File: src/rtl/dht_disp_pkg.sv
// Shared definitions for the DHT11 display path: converter states, the
// decoder blank code and the double-dabble nibble adjust.
package dht_disp_pkg;

    typedef enum logic [1:0] {
        IDLE  = 2'd0,
        SHIFT = 2'd1,
        DONE  = 2'd2
    } state_t;

    localparam logic [7:0] BLANK_CODE = 8'hFF;
    localparam int         BCD_ITER   = 8;

    // A BCD nibble never exceeds 9 here, so the sum fits in 4 bits.
    function automatic logic [3:0] add3_if_ge5(input logic [3:0] n);
        return (n >= 4'd5) ? n + 4'd3 : n;
    endfunction

endpackage

File: src/rtl/dht_bin2bcd.sv
// Iterative double-dabble converter: one DHT11 byte in, three decoder-ready
// digit codes out after 8 shift cycles, with optional leading-zero blanking.
module dht_bin2bcd
    import dht_disp_pkg::*;
(
    input  logic       clk,
    input  logic       rst,
    input  logic       start,
    input  logic [7:0] bin,
    input  logic       blank_lz,
    output logic       busy,
    output logic       done,
    output logic [7:0] digit2,
    output logic [7:0] digit1,
    output logic [7:0] digit0
);

    localparam logic [2:0] LAST_ITER = 3'(BCD_ITER - 1);

    state_t      state;
    logic [11:0] scratch;
    logic [7:0]  shreg;
    logic [2:0]  cnt;
    logic        blank_q;

    logic [11:0] adj;
    logic [19:0] nxt;
    logic [3:0]  nib_h, nib_t, nib_o;
    logic [7:0]  d2, d1, d0;

    always_comb begin
        adj   = {add3_if_ge5(scratch[11:8]),
                 add3_if_ge5(scratch[7:4]),
                 add3_if_ge5(scratch[3:0])};
        nxt   = {adj, shreg} << 1;
        nib_h = nxt[19:16];
        nib_t = nxt[15:12];
        nib_o = nxt[11:8];
        d2    = {4'h0, nib_h};
        d1    = {4'h0, nib_t};
        d0    = {4'h0, nib_o};
        // Only leading zeros go dark; the ones digit always shows.
        if (blank_q && (nib_h == 4'd0)) begin
            d2 = BLANK_CODE;
            if (nib_t == 4'd0)
                d1 = BLANK_CODE;
        end
    end

    always_ff @(posedge clk) begin
        if (rst) begin
            state   <= IDLE;
            busy    <= 1'b0;
            done    <= 1'b0;
            digit2  <= 8'h00;
            digit1  <= 8'h00;
            digit0  <= 8'h00;
            scratch <= 12'h000;
            shreg   <= 8'h00;
            cnt     <= 3'd0;
            blank_q <= 1'b0;
        end else begin
            done <= 1'b0;
            case (state)
                IDLE, DONE: begin
                    if (start) begin
                        state   <= SHIFT;
                        busy    <= 1'b1;
                        shreg   <= bin;
                        blank_q <= blank_lz;
                        scratch <= 12'h000;
                        cnt     <= 3'd0;
                    end else begin
                        state <= IDLE;
                    end
                end
                SHIFT: begin
                    scratch <= nxt[19:8];
                    shreg   <= nxt[7:0];
                    cnt     <= cnt + 3'd1;
                    // Digits are loaded from the final step directly, so
                    // partial scratch values never reach the outputs.
                    if (cnt == LAST_ITER) begin
                        state  <= DONE;
                        busy   <= 1'b0;
                        done   <= 1'b1;
                        digit2 <= d2;
                        digit1 <= d1;
                        digit0 <= d0;
                    end
                end
                default: begin
                    state <= IDLE;
                    busy  <= 1'b0;
                end
            endcase
        end
    end

endmodule

File: config.mk
export PLATFORM = asap7
export DESIGN_NAME = dht_bin2bcd
export DESIGN_NICKNAME = d
export VERILOG_FILES = /design/src/rtl/dht_disp_pkg.sv /design/src/rtl/dht_bin2bcd.sv
export SDC_FILE = /design/constraint.sdc
export NUM_CORES = 1
export LEC_CHECK = 0
export BUFFER_PORTS_ARGS = -buffer_cell BUFx4_ASAP7_75t_R
export CAP_MARGIN = 5
export CORE_MARGIN = 1
export CORE_UTILIZATION = 51
export CORNER = BC
export DETAILED_ROUTE_END_ITERATION = 6
export GPL_TIMING_DRIVEN = 0
export HOLD_SLACK_MARGIN = 5.0
export PLACE_DENSITY = 0.8
export SKIP_CTS_REPAIR_TIMING = 1
export SLEW_MARGIN = 5
export SYNTH_ARGS = -nofsm -noshare
export SYNTH_HDL_FRONTEND = slang
export SYNTH_SLANG_ARGS = --single-unit
File: constraint.sdc
# times in ps, capacitances in fF
create_clock -name clk -period 155 [get_ports clk]
set_input_delay 15.5 -clock clk [delete_from_list [all_inputs] [get_ports clk]]
set_output_delay 15.5 -clock clk [all_outputs]
set_load 2 [all_outputs]
After elaboration in Yosys (flattened, before gate mapping)
Cells that the tools add are included.

cells by class
  add/sub/neg operators = 4
  $mul = 0
  div/mod/pow operators = 0
  magnitude comparators = 3
  equal/unequal tests = 5
  shift-type cells = 0
  muxes and demuxes = 19
  bitwise operators = 1
  reductions and logical operators = 11

operators with widths
  kind                                                                   number
  8-bit two-way mux                                                      4
  12-bit one-hot mux with 2 select lines                                 1
  8-bit one-hot mux with 2 select lines                                  1
  4-bit by 3-bit >= comparator with 1-bit output, second input constant  3
  12-bit two-way mux                                                     1
  4-bit by 2-bit adder with 4-bit output, second input constant          2
  4-bit zero test                                                        2
  4-bit two-way mux                                                      2
  2-bit AND reduction                                                    4
  3-bit two-way mux                                                      2
  3-bit one-hot mux with 2 select lines                                  1
  1-bit two-way mux                                                      4
  2-bit inequality test, second input constant                           2
  2-bit one-hot mux with 2 select lines                                  1
  2-bit OR reduction                                                     2
  3-bit by 1-bit adder with 3-bit output, second input constant          1
  3-bit by 2-bit adder with 3-bit output, second input constant          1
  3-bit equality test, second input constant                             1
  2-bit by 1-bit equality test with 1-bit output, second input constant  1
  2-bit equality test, second input constant                             1
  2-bit zero test                                                        1
  2-bit two-way mux                                                      1
  1-bit one-hot mux with 2 select lines                                  1
  2-bit nonzero test                                                     1
  other kinds (2)                                                        2

storage, ports and cells
  bits in registers = 48
  bits in latches = 0
  memory bits (writable) = 0
  ROM bits = 0
  output and inout bits = 26
  memories kept = 0

Depth between registers and ports, before layout
Gate-level depths: netlist of the first run.

  depth in word-level cells = 5
  gate-level depth with buffers = 6
  mapped depth without buffers = 5

Worst setup path before layout of the first run
No wires, ideal clock.

  path type = reg-to-reg
  from = register scratch[6]
  to = register digit1[0]
  setup time = 13.1 ps
  data arrival time = 155.1 ps
  setup slack = -13.2 ps
  stages on the path, launching flop included = 7
  buffers on the path = 1
  clock period less this slack = 168.2 ps
  cells stage by stage = DFFHQNx1 -> BUFx6f -> AO21x1 -> XNOR2x2 -> AND4x2 -> AOI21x1 -> AOI221x1

between the ends
  cells in the longest elaborated chain, start to end = 5
  elaborated cells between the ends (all ways) = 8
  those cells by class = add/sub (1); order compare (1); mux (3); reduce/logical (3)

RTL lines
  element                                                                                                   RTL line                              text
  start: declaration                                                                                        dht_bin2bcd.sv:21                     logic [11:0] scratch;
  start signal: assignment                                                                                  dht_bin2bcd.sv:78                     scratch <= nxt[19:8];
  4-bit by 2-bit adder with 4-bit output or 4-bit by 3-bit >= comparator with 1-bit output (tied branches)  dht_disp_pkg.sv:16                    return (n >= 4'd5) ? n + 4'd3 : n;
  4-bit two-way mux *                                                                                       dht_disp_pkg.sv:16
  4-bit zero test, on equally long branches                                                                 dht_bin2bcd.sv:45, dht_bin2bcd.sv:43
  8-bit two-way mux or 1-bit logical AND (tied branches)                                                    dht_bin2bcd.sv:45, dht_bin2bcd.sv:43
  8-bit two-way mux *                                                                                       dht_bin2bcd.sv:43                     if (blank_q && (nib_h == 4'd0)) begin
  end signal: assignment                                                                                    dht_bin2bcd.sv:56                     digit1 <= 8'h00;
  end signal: assignment                                                                                    dht_bin2bcd.sv:88                     digit1 <= d1;
  end: declaration                                                                                          dht_bin2bcd.sv:14                     output logic [7:0] digit1,

Every way passes the cells marked *; elsewhere a longest branch is shown, timed or not.
A chain may end at the register's enable or synchronous reset.

Worst setup path in the final report of the first run
Same ends and word-level chain as after synthesis.

==> metrics.yaml, run 1 <==
antenna_cells: 0
finalHoldViolations: 0
rr_startpoint: "scratch[6]"
ys.flop_type: "DFFHQNx1"
slew_violations: 0
timing.fmax_mhz: 5640
rows: 28
cts.sinks: 42
die_w_microns: 9.87
layout_setup_ws_ps: -22.3
max_stage_delay_ps: 41
post-route-period-util_pct: 114
grt_max_degree: 13
initial_core_util_pct: 53.3
cp_max_fo: 6
skew_ps: 3.75
drt_iter0_markers: 71
p_seq_share_pct: 56.4
p_comb_share_pct: 16.9
power_frac_clock_pct: 26.7
slew_headroom_pct: 84.6
cp.required_ps: 185
rsz0062_at_grt: "yes"
synth_most_common_cell: "DFFHQNx1"
ir_worst_vdd_v: 0.00392
layout.cells.non_filler: 367
io_buffers: 32
p_sw_share_pct: 26.5
dpl.hpwl_microns: 374
area_growth_pct: 28.7
htreeDepth: 2
leakage_nw: 30.2
postRouteWirelength_microns: 543
max_cap_viol_count: 0
power_switching_mw: 0.199
cp_slowest_cell: "DFFHQNx1"
layout_min_cycle_time_ps: 177
clockBufferDepth: 2
dr_total_vias: 2170
coreArea_sq_um: 59.2
root_buffer: "BUFx2"
internal_power_mw: 0.553
drive_gt1_share_pct: 54.3
grt_first_pass_wirelength_microns: 840
vias_per_cell: 5.91
worstSkewPairLatency_ps: 41
cts.clk_slew.worst_paths_ps: 28
synth.distinct_cells: 28
avgSynthCellArea_sq_um: 0.131
end_kind: "flop"
path_cells: "BUFx6f, AO21x1, XNOR2x2, AND4x2, AOI21x1, AOI221x1"
start_kind: "flop"
violations: "negative setup slack"
netlist.area_leader.share_pct: 38.8
ios: 38
wl_per_cell_microns: 1.48
firstDrtPassIters: 4
ys_seq_area_share_pct: 38.8
place_ws_ps: -17.4
synth_area_sq_um: 31.6
dieHeight_microns: 9.87
outcome: "finished, violations left"
synth_warnings: 1
place_congestion: 0.535
cts_buffers: 5
ys_top_cells_by_count: "DFFHQNx1, OA21x2, INVx1"
worst_pin_slew_ps: 49.2
min_from: "start"
cts_tree: "done"
grt_overflow: 0
route.detailed.drc: 0
nets: 322
syn_inst: 241
synth-async-reset-ratio_pct: 0
p_per_area_nw_per_um2: 18500
yosys-top-cells-area: "DFFHQNx1, OA21x2, AND2x2"
finalSetupTns_ps: -166
grt_pass1_vias: 1894
hold_class: "input pin to flop"
cp.arrival_ps: 207
critPathKind: "flop to flop"
ys_ff_latch: 42
ant_nets: 0
setup_viol: 13
synth_top_cell_by_area: "DFFHQNx1"
setup.worst_path.start: "scratch[6]"
track_usage_pct: 6.58
dieArea_sq_um: 97.4
placedCellCount: 332
[final cells by class]
type / instances / area (sq um)
buffer: 26 / 2.99
clock buffer: 8 / 0.583
fill: 298 / 18.5
inverter: 27 / 1.21
multi-input combinational: 142 / 15.6
sequential: 42 / 12.3
tap: 56 / 1.63
tie: 4 / 0.175
timing repair buffer: 62 / 6.11
[metal layers]
metal	routed length [microns]	part of all wire [%]	vias up	GRT usage, %
M7	0	0	-	0
M1	-	-	922	-
M4	39	7.2	23	2.44
M2	219	40	1134	14.4
M5	18	3.3	0	2.50
M6	0	0	0	0
M3	266	49	91	12.8
[sequential cells by signal, summed over array words and instances, names as in the netlist]
register / cells
blank_q: 1
busy: 1
cnt: 3
digit0: 4
digit1: 5
digit2: 5
done: 1
scratch: 12
shreg: 8
state: 2
[cell usage in the layout (no fill, tap or decap), types with 5 or more instances in the layout]
cell      instances
AND2x2           20
AO21x1            7
AOI221x1          7
BUFx2            28
BUFx3            20
BUFx4            32
BUFx6f           11
DFFHQNx1         38
INVx1            26
NAND2x1          16
NOR2x1           14
OA211x2           7
OA21x2           28
OAI22x1          11
OR3x1             5
[cells by family after synthesis]
logic type,count (synthesis),share of synthesized area (%)
compound gates,72,28.1
simple gates,68,19.6
buf+inv,56,12.4
flops,42,38.8
xor+xnor,2,1.06
other cells,1,0.139
[final timing paths]
path / end / slack, ps / cells after the start
min reg2reg: digit0[3] / 41 / 1
max reg2reg: digit1[0] / -22 / 6
min: busy / 9 / 3
max: digit1[0] / -22 / 6
[worst max-delay path: cells and delay by family (launching register included)]
family | cells | cell delay (ps)
AO/OA/AOI/OAI | 3 | 50
XOR/XNOR | 1 | 24
flip-flops | 1 | 41
AND/OR/NAND/NOR | 1 | 32
buffers and inverters | 1 | 16
[per-stage QoR]
stage                     utilization, %  power (mW)  area [sq um]  hold slack (ps)
after detailed placement            62.2       0.545          36.8             32.3
final                               68.7       0.751          40.6             9.30
after global routing                68.7       0.770          40.6             5.95
after floorplan                        -       0.525          31.9             29.7
after CTS                           63.2       0.729          37.4            -13.6
after global placement              62.2       0.544          36.8             31.6
[power by group through the flow]
stage / Combinational, mW / Sequential [mW] / Clock, mW
4_1_cts: 0.105 / 0.424 / 0.200
3_3_place_gp: 0.104 / 0.440 / 0
5_1_grt: 0.132 / 0.424 / 0.213
2_1_floorplan: 0.0858 / 0.440 / 0
6_report: 0.127 / 0.423 / 0.201
3_5_place_dp: 0.104 / 0.440 / 0
(Power assumes the default switching activity.)
==> run 2, diff against run 1 <==
--- a/config.mk
+++ b/config.mk
@@ -10,6 +10,7 @@
 export CORE_MARGIN = 1
 export CORE_UTILIZATION = 51
 export CORNER = BC
+export CTS_CLUSTER_DIAMETER = 50
 export DETAILED_ROUTE_END_ITERATION = 6
 export GPL_TIMING_DRIVEN = 0
 export HOLD_SLACK_MARGIN = 5.0
@@ -19,3 +20,4 @@
 export SYNTH_ARGS = -nofsm -noshare
 export SYNTH_HDL_FRONTEND = slang
 export SYNTH_SLANG_ARGS = --single-unit
+export TNS_END_PERCENT = 50
==> run 2 against run 1 <==
Compared with the run above: the flow still finishes with violations (negative setup slack); utilization is 1.8 points lower; sequential power hardly changed; clock power grew 22%; critical endpoint unchanged; non-clock buffer count fell by 11; count of clock-buffer cells in the layout stayed put; fmax down 0.93%; cell area fell by 2.6%; register-to-register slack lost 2 ps; clock skew decreased by 0.11 ps; die area unchanged; global-route usage hardly changed.
==> metrics.yaml, run 2 (synthesis gave the netlist of run 1 again) <==
fin_util_pct: 66.9
timing.fmax_mhz: 5590
firstDrtPassIters: 2
nets: 311
root_buffer: "BUFx2"
wl_per_cell_microns: 1.46
cts_buffers: 5
post-route-period-util_pct: 115
r2r-end: "digit1[0]"
cp.required_ps: 186
rsz0062_at_grt: "yes"
min_path_cells: 3
layout_setup_ws_ps: -24.0
final_common_cell: "DFFHQNx1"
slew_violations: 0
violations: "negative setup slack"
ant_nets: 0
finalPower_mw: 0.783
min_to: "busy"
area_growth_pct: 25.4
skew_ps: 3.64
start_kind: "flop"
max_stage_delay_ps: 42
die_w_microns: 9.87
grt_overflow: 0
outcome: "finished, violations left"
route.detailed.drc: 0
track_usage_pct: 6.62
io_buffers: 32
ios: 38
setup_viol: 10
layout_min_cycle_time_ps: 179
path_cells: "BUFx6f, AO21x1, XNOR2x2, AND4x2, AOI21x1, AOI221x1"
ir_worst_vdd_v: 0.00413
grt_first_pass_wirelength_microns: 841
p_per_area_nw_per_um2: 19800
finalHoldViolations: 0
slew_headroom_pct: 84.9
grt_pass1_vias: 1929
grt_max_degree: 13
rows: 28
hold_class: "input pin to flop"
cts.clk_slew.worst_paths_ps: 30
postRouteWirelength_microns: 518
place_ws_ps: -18.6
drt_iter0_markers: 36
clockBufferDepth: 2
dieArea_sq_um: 97.4
rrSetupSlack_ps: -24
r2r_cells: 6
drive_gt1_share_pct: 52.0
top_regs: "scratch: 12 flops, shreg: 8 flops"
max_cap_viol_count: 0
dieHeight_microns: 9.87
end_kind: "flop"
rr_startpoint: "scratch[6]"
critPathKind: "flop to flop"
vias_per_cell: 5.94
cp_slowest_cell: "DFFHQNx1"
dpl.hpwl_microns: 371
largest_register: "scratch"
dr_total_vias: 2116
min_from: "start"
leakage_nw: 28.7
cp.arrival_ps: 210
finalSetupTns_ps: -187
cts.sinks: 42
htreeDepth: 2
largest_reg_flops: 12
antenna_cells: 0
initial_core_util_pct: 53.3
mostFrequentLayoutCells: "DFFHQNx1, BUFx4, OA21x2"
cts_tree: "done"
coreArea_sq_um: 59.2
worstSkewPairLatency_ps: 40
place_congestion: 0.535
cp_max_fo: 7
worst_pin_slew_ps: 48.3
[run 2: worst max-delay path: cells and delay by family (launching register included)]
family,cells,cell delay (ps)
flip-flops,1,42
AO/OA/AOI/OAI,3,51
XOR/XNOR,1,24
buffers and inverters,1,17
AND/OR/NAND/NOR,1,32
[run 2: cell type report]
cell class                 count  area, sq um
sequential                    42         12.3
buffer                        27         3.11
fill                         311         19.6
clock buffer                   8        0.787
multi-input combinational    142         15.6
inverter                      27         1.20
tie                            4        0.175
tap                           56         1.63
timing repair buffer          50         4.78
[run 2: power by group]
group / internal [mW] / total (mW) / switching, mW
clock: 0.111 / 0.245 / 0.135
sequential: 0.418 / 0.424 / 0.00620
combinational: 0.0571 / 0.114 / 0.0565
[run 2: routing by layer]
layer	part of all wire (%)	wire, microns	GRT usage, %
M4	6.8	35	2.69
M6	0	0	0
M2	42	216	14.7
M7	0	0	0
M3	48	247	12.6
M5	3.7	19	2.45
[run 2: worst max-delay path by stage]
stage | cells after the start | to | start
3_3_place_gp | 6 | digit1[1] | scratch[6]
4_1_cts | 5 | digit1[3] | scratch[10]
6_report | 6 | digit1[0] | scratch[6]
5_1_grt | 6 | digit1[0] | scratch[6]
3_5_place_dp | 6 | digit1[3] | scratch[6]
2_1_floorplan | 6 | digit1[0] | scratch[6]
[run 2: through the flow]
stage,instances,cell area (sq um),hold slack [ps]
6_report,356,39.6,9.18
5_1_grt,356,39.6,6.81
4_1_cts,340,37.6,-13.8
3_5_place_dp,332,36.8,31.9
3_3_place_gp,332,36.8,31.7
2_1_floorplan,244,31.9,29.7
==> run 3, diff against run 2 <==
--- a/config.mk
+++ b/config.mk
@@ -13,7 +13,7 @@
 export CTS_CLUSTER_DIAMETER = 50
 export DETAILED_ROUTE_END_ITERATION = 6
 export GPL_TIMING_DRIVEN = 0
-export HOLD_SLACK_MARGIN = 5.0
+export HOLD_SLACK_MARGIN = 12.0
 export PLACE_DENSITY = 0.8
 export SKIP_CTS_REPAIR_TIMING = 1
 export SLEW_MARGIN = 5
==> run 3 against run 2 <==
Compared with the run above: the flow still finishes with violations (negative setup slack); highest routed layer unchanged; first-iteration DRC count rose by 28%; non-clock buffer count rose by 2; critical endpoint unchanged; wire length rose by 0.19%.
==> metrics.yaml, run 3 (synthesis gave the netlist of run 1 again) <==
ant_nets: 0
dpl.hpwl_microns: 371
mostFrequentLayoutCells: "DFFHQNx1, BUFx4, OA21x2"
dieArea_sq_um: 97.4
finalHoldViolations: 0
htreeDepth: 2
io_buffers: 32
area_growth_pct: 25.9
p_per_area_nw_per_um2: 19700
grt_pass1_vias: 1929
cts.clk_slew.worst_paths_ps: 29
nets: 313
setup_viol: 10
route.m3.wl_microns: 245
cts_tree: "done"
route.detailed.drc: 0
wl_m2_microns: 216
place_congestion: 0.535
min_path_cells: 4
cp_max_fo: 7
cp.required_ps: 186
dr_wl_m4_microns: 38
dr_total_vias: 2110
rr_startpoint: "scratch[6]"
grt_first_pass_wirelength_microns: 841
rrSetupSlack_ps: -24
drive_gt1_share_pct: 52.3
cts_buffers: 5
worst_pin_slew_ps: 48.7
violations: "negative setup slack"
slew_violations: 0
skew_ps: 3.86
layout.cells.non_filler: 358
outcome: "finished, violations left"
ir_worst_vdd_v: 0.00412
track_usage_pct: 6.62
cts.sinks: 42
largest_register: "scratch"
critPathKind: "flop to flop"
min_from: "blank_lz"
postRouteWirelength_microns: 519
start_kind: "flop"
wl_per_cell_microns: 1.45
final_common_cell: "DFFHQNx1"
timing.fmax_mhz: 5590
hold_class: "input pin to flop"
end_kind: "flop"
clockBufferDepth: 2
leakage_nw: 28.7
cp.arrival_ps: 210
layout_setup_ws_ps: -23.9
grt_max_degree: 13
top_regs: "scratch: 12 flops, shreg: 8 flops"
largest_reg_flops: 12
initial_core_util_pct: 53.3
post-route-period-util_pct: 115
rsz0062_at_grt: "yes"
grt_overflow: 0
layout_min_cycle_time_ps: 179
drt_iter0_markers: 46
ios: 38
slew_headroom_pct: 84.8
rows: 28
place_ws_ps: -18.6
root_buffer: "BUFx2"
vias_per_cell: 5.89
die_w_microns: 9.87
antenna_cells: 0
firstDrtPassIters: 3
placedCellCount: 332
worstSkewPairLatency_ps: 41
coreArea_sq_um: 59.2
r2r_cells: 6
max_cap_viol_count: 0
r2r-end: "digit1[0]"
dieHeight_microns: 9.87
min_to: "blank_q"
-- run 3: where the power goes --
group	total [mW]	switching, mW	internal, mW	leakage (nW)
clock	0.245	0.134	0.111	0.576
combinational	0.115	0.0569	0.0579	21.1
sequential	0.424	0.00620	0.418	7.03
total	0.784	0.197	0.587	28.7
-- run 3: per-stage QoR --
step                      area [sq um]  TNS [ps]  hold slack, ps  util [%]  total power, mW
after CTS                         37.6      -360           -13.8      63.4            0.777
final                             39.7      -186            14.8      67.1            0.784
after global placement            36.8      -320            31.7      62.1            0.544
after floorplan                   31.9      -114            29.7         -            0.525
after detailed placement          36.8      -326            31.9      62.1            0.544
after global routing              39.7      -230            13.2      67.1            0.802
-- run 3: layout make-up --
cell class / instances / area [sq um]
plain buffers: 27 / 3.11
clock buffers: 8 / 0.787
fillers: 310 / 19.4
inverters: 27 / 1.20
multi-input cells: 142 / 15.6
flip-flops and latches: 42 / 12.3
well taps: 56 / 1.63
tie cells: 4 / 0.175
repair buffers: 52 / 4.93
-- run 3: routing by layer --
layer	GRT usage [%]	share of wire (%)	up-vias
M1	-	-	903
M2	14.7	42	1086
M3	12.6	47	95
M4	2.69	7.3	26
M5	2.45	3.7	0
M6	0	0	0
M7	0	0	-
-- run 3: worst max-delay path by stage --
stage                     start        end  slack (ps)
CTS                 scratch[10]  digit1[3]         -25
floorplan            scratch[6]  digit1[0]         -11
finish               scratch[6]  digit1[0]         -24
global route         scratch[6]  digit1[0]         -28
detailed placement   scratch[6]  digit1[3]         -19
global placement     scratch[6]  digit1[1]         -17
-- run 3: critical path: stages (launching register included) --
cell and delay (ps):
DFFHQNx1 42, BUFx6f 17, AO21x1 18, XNOR2x2 24, AND4x2 32, AOI21x1 18, AOI221x1 15
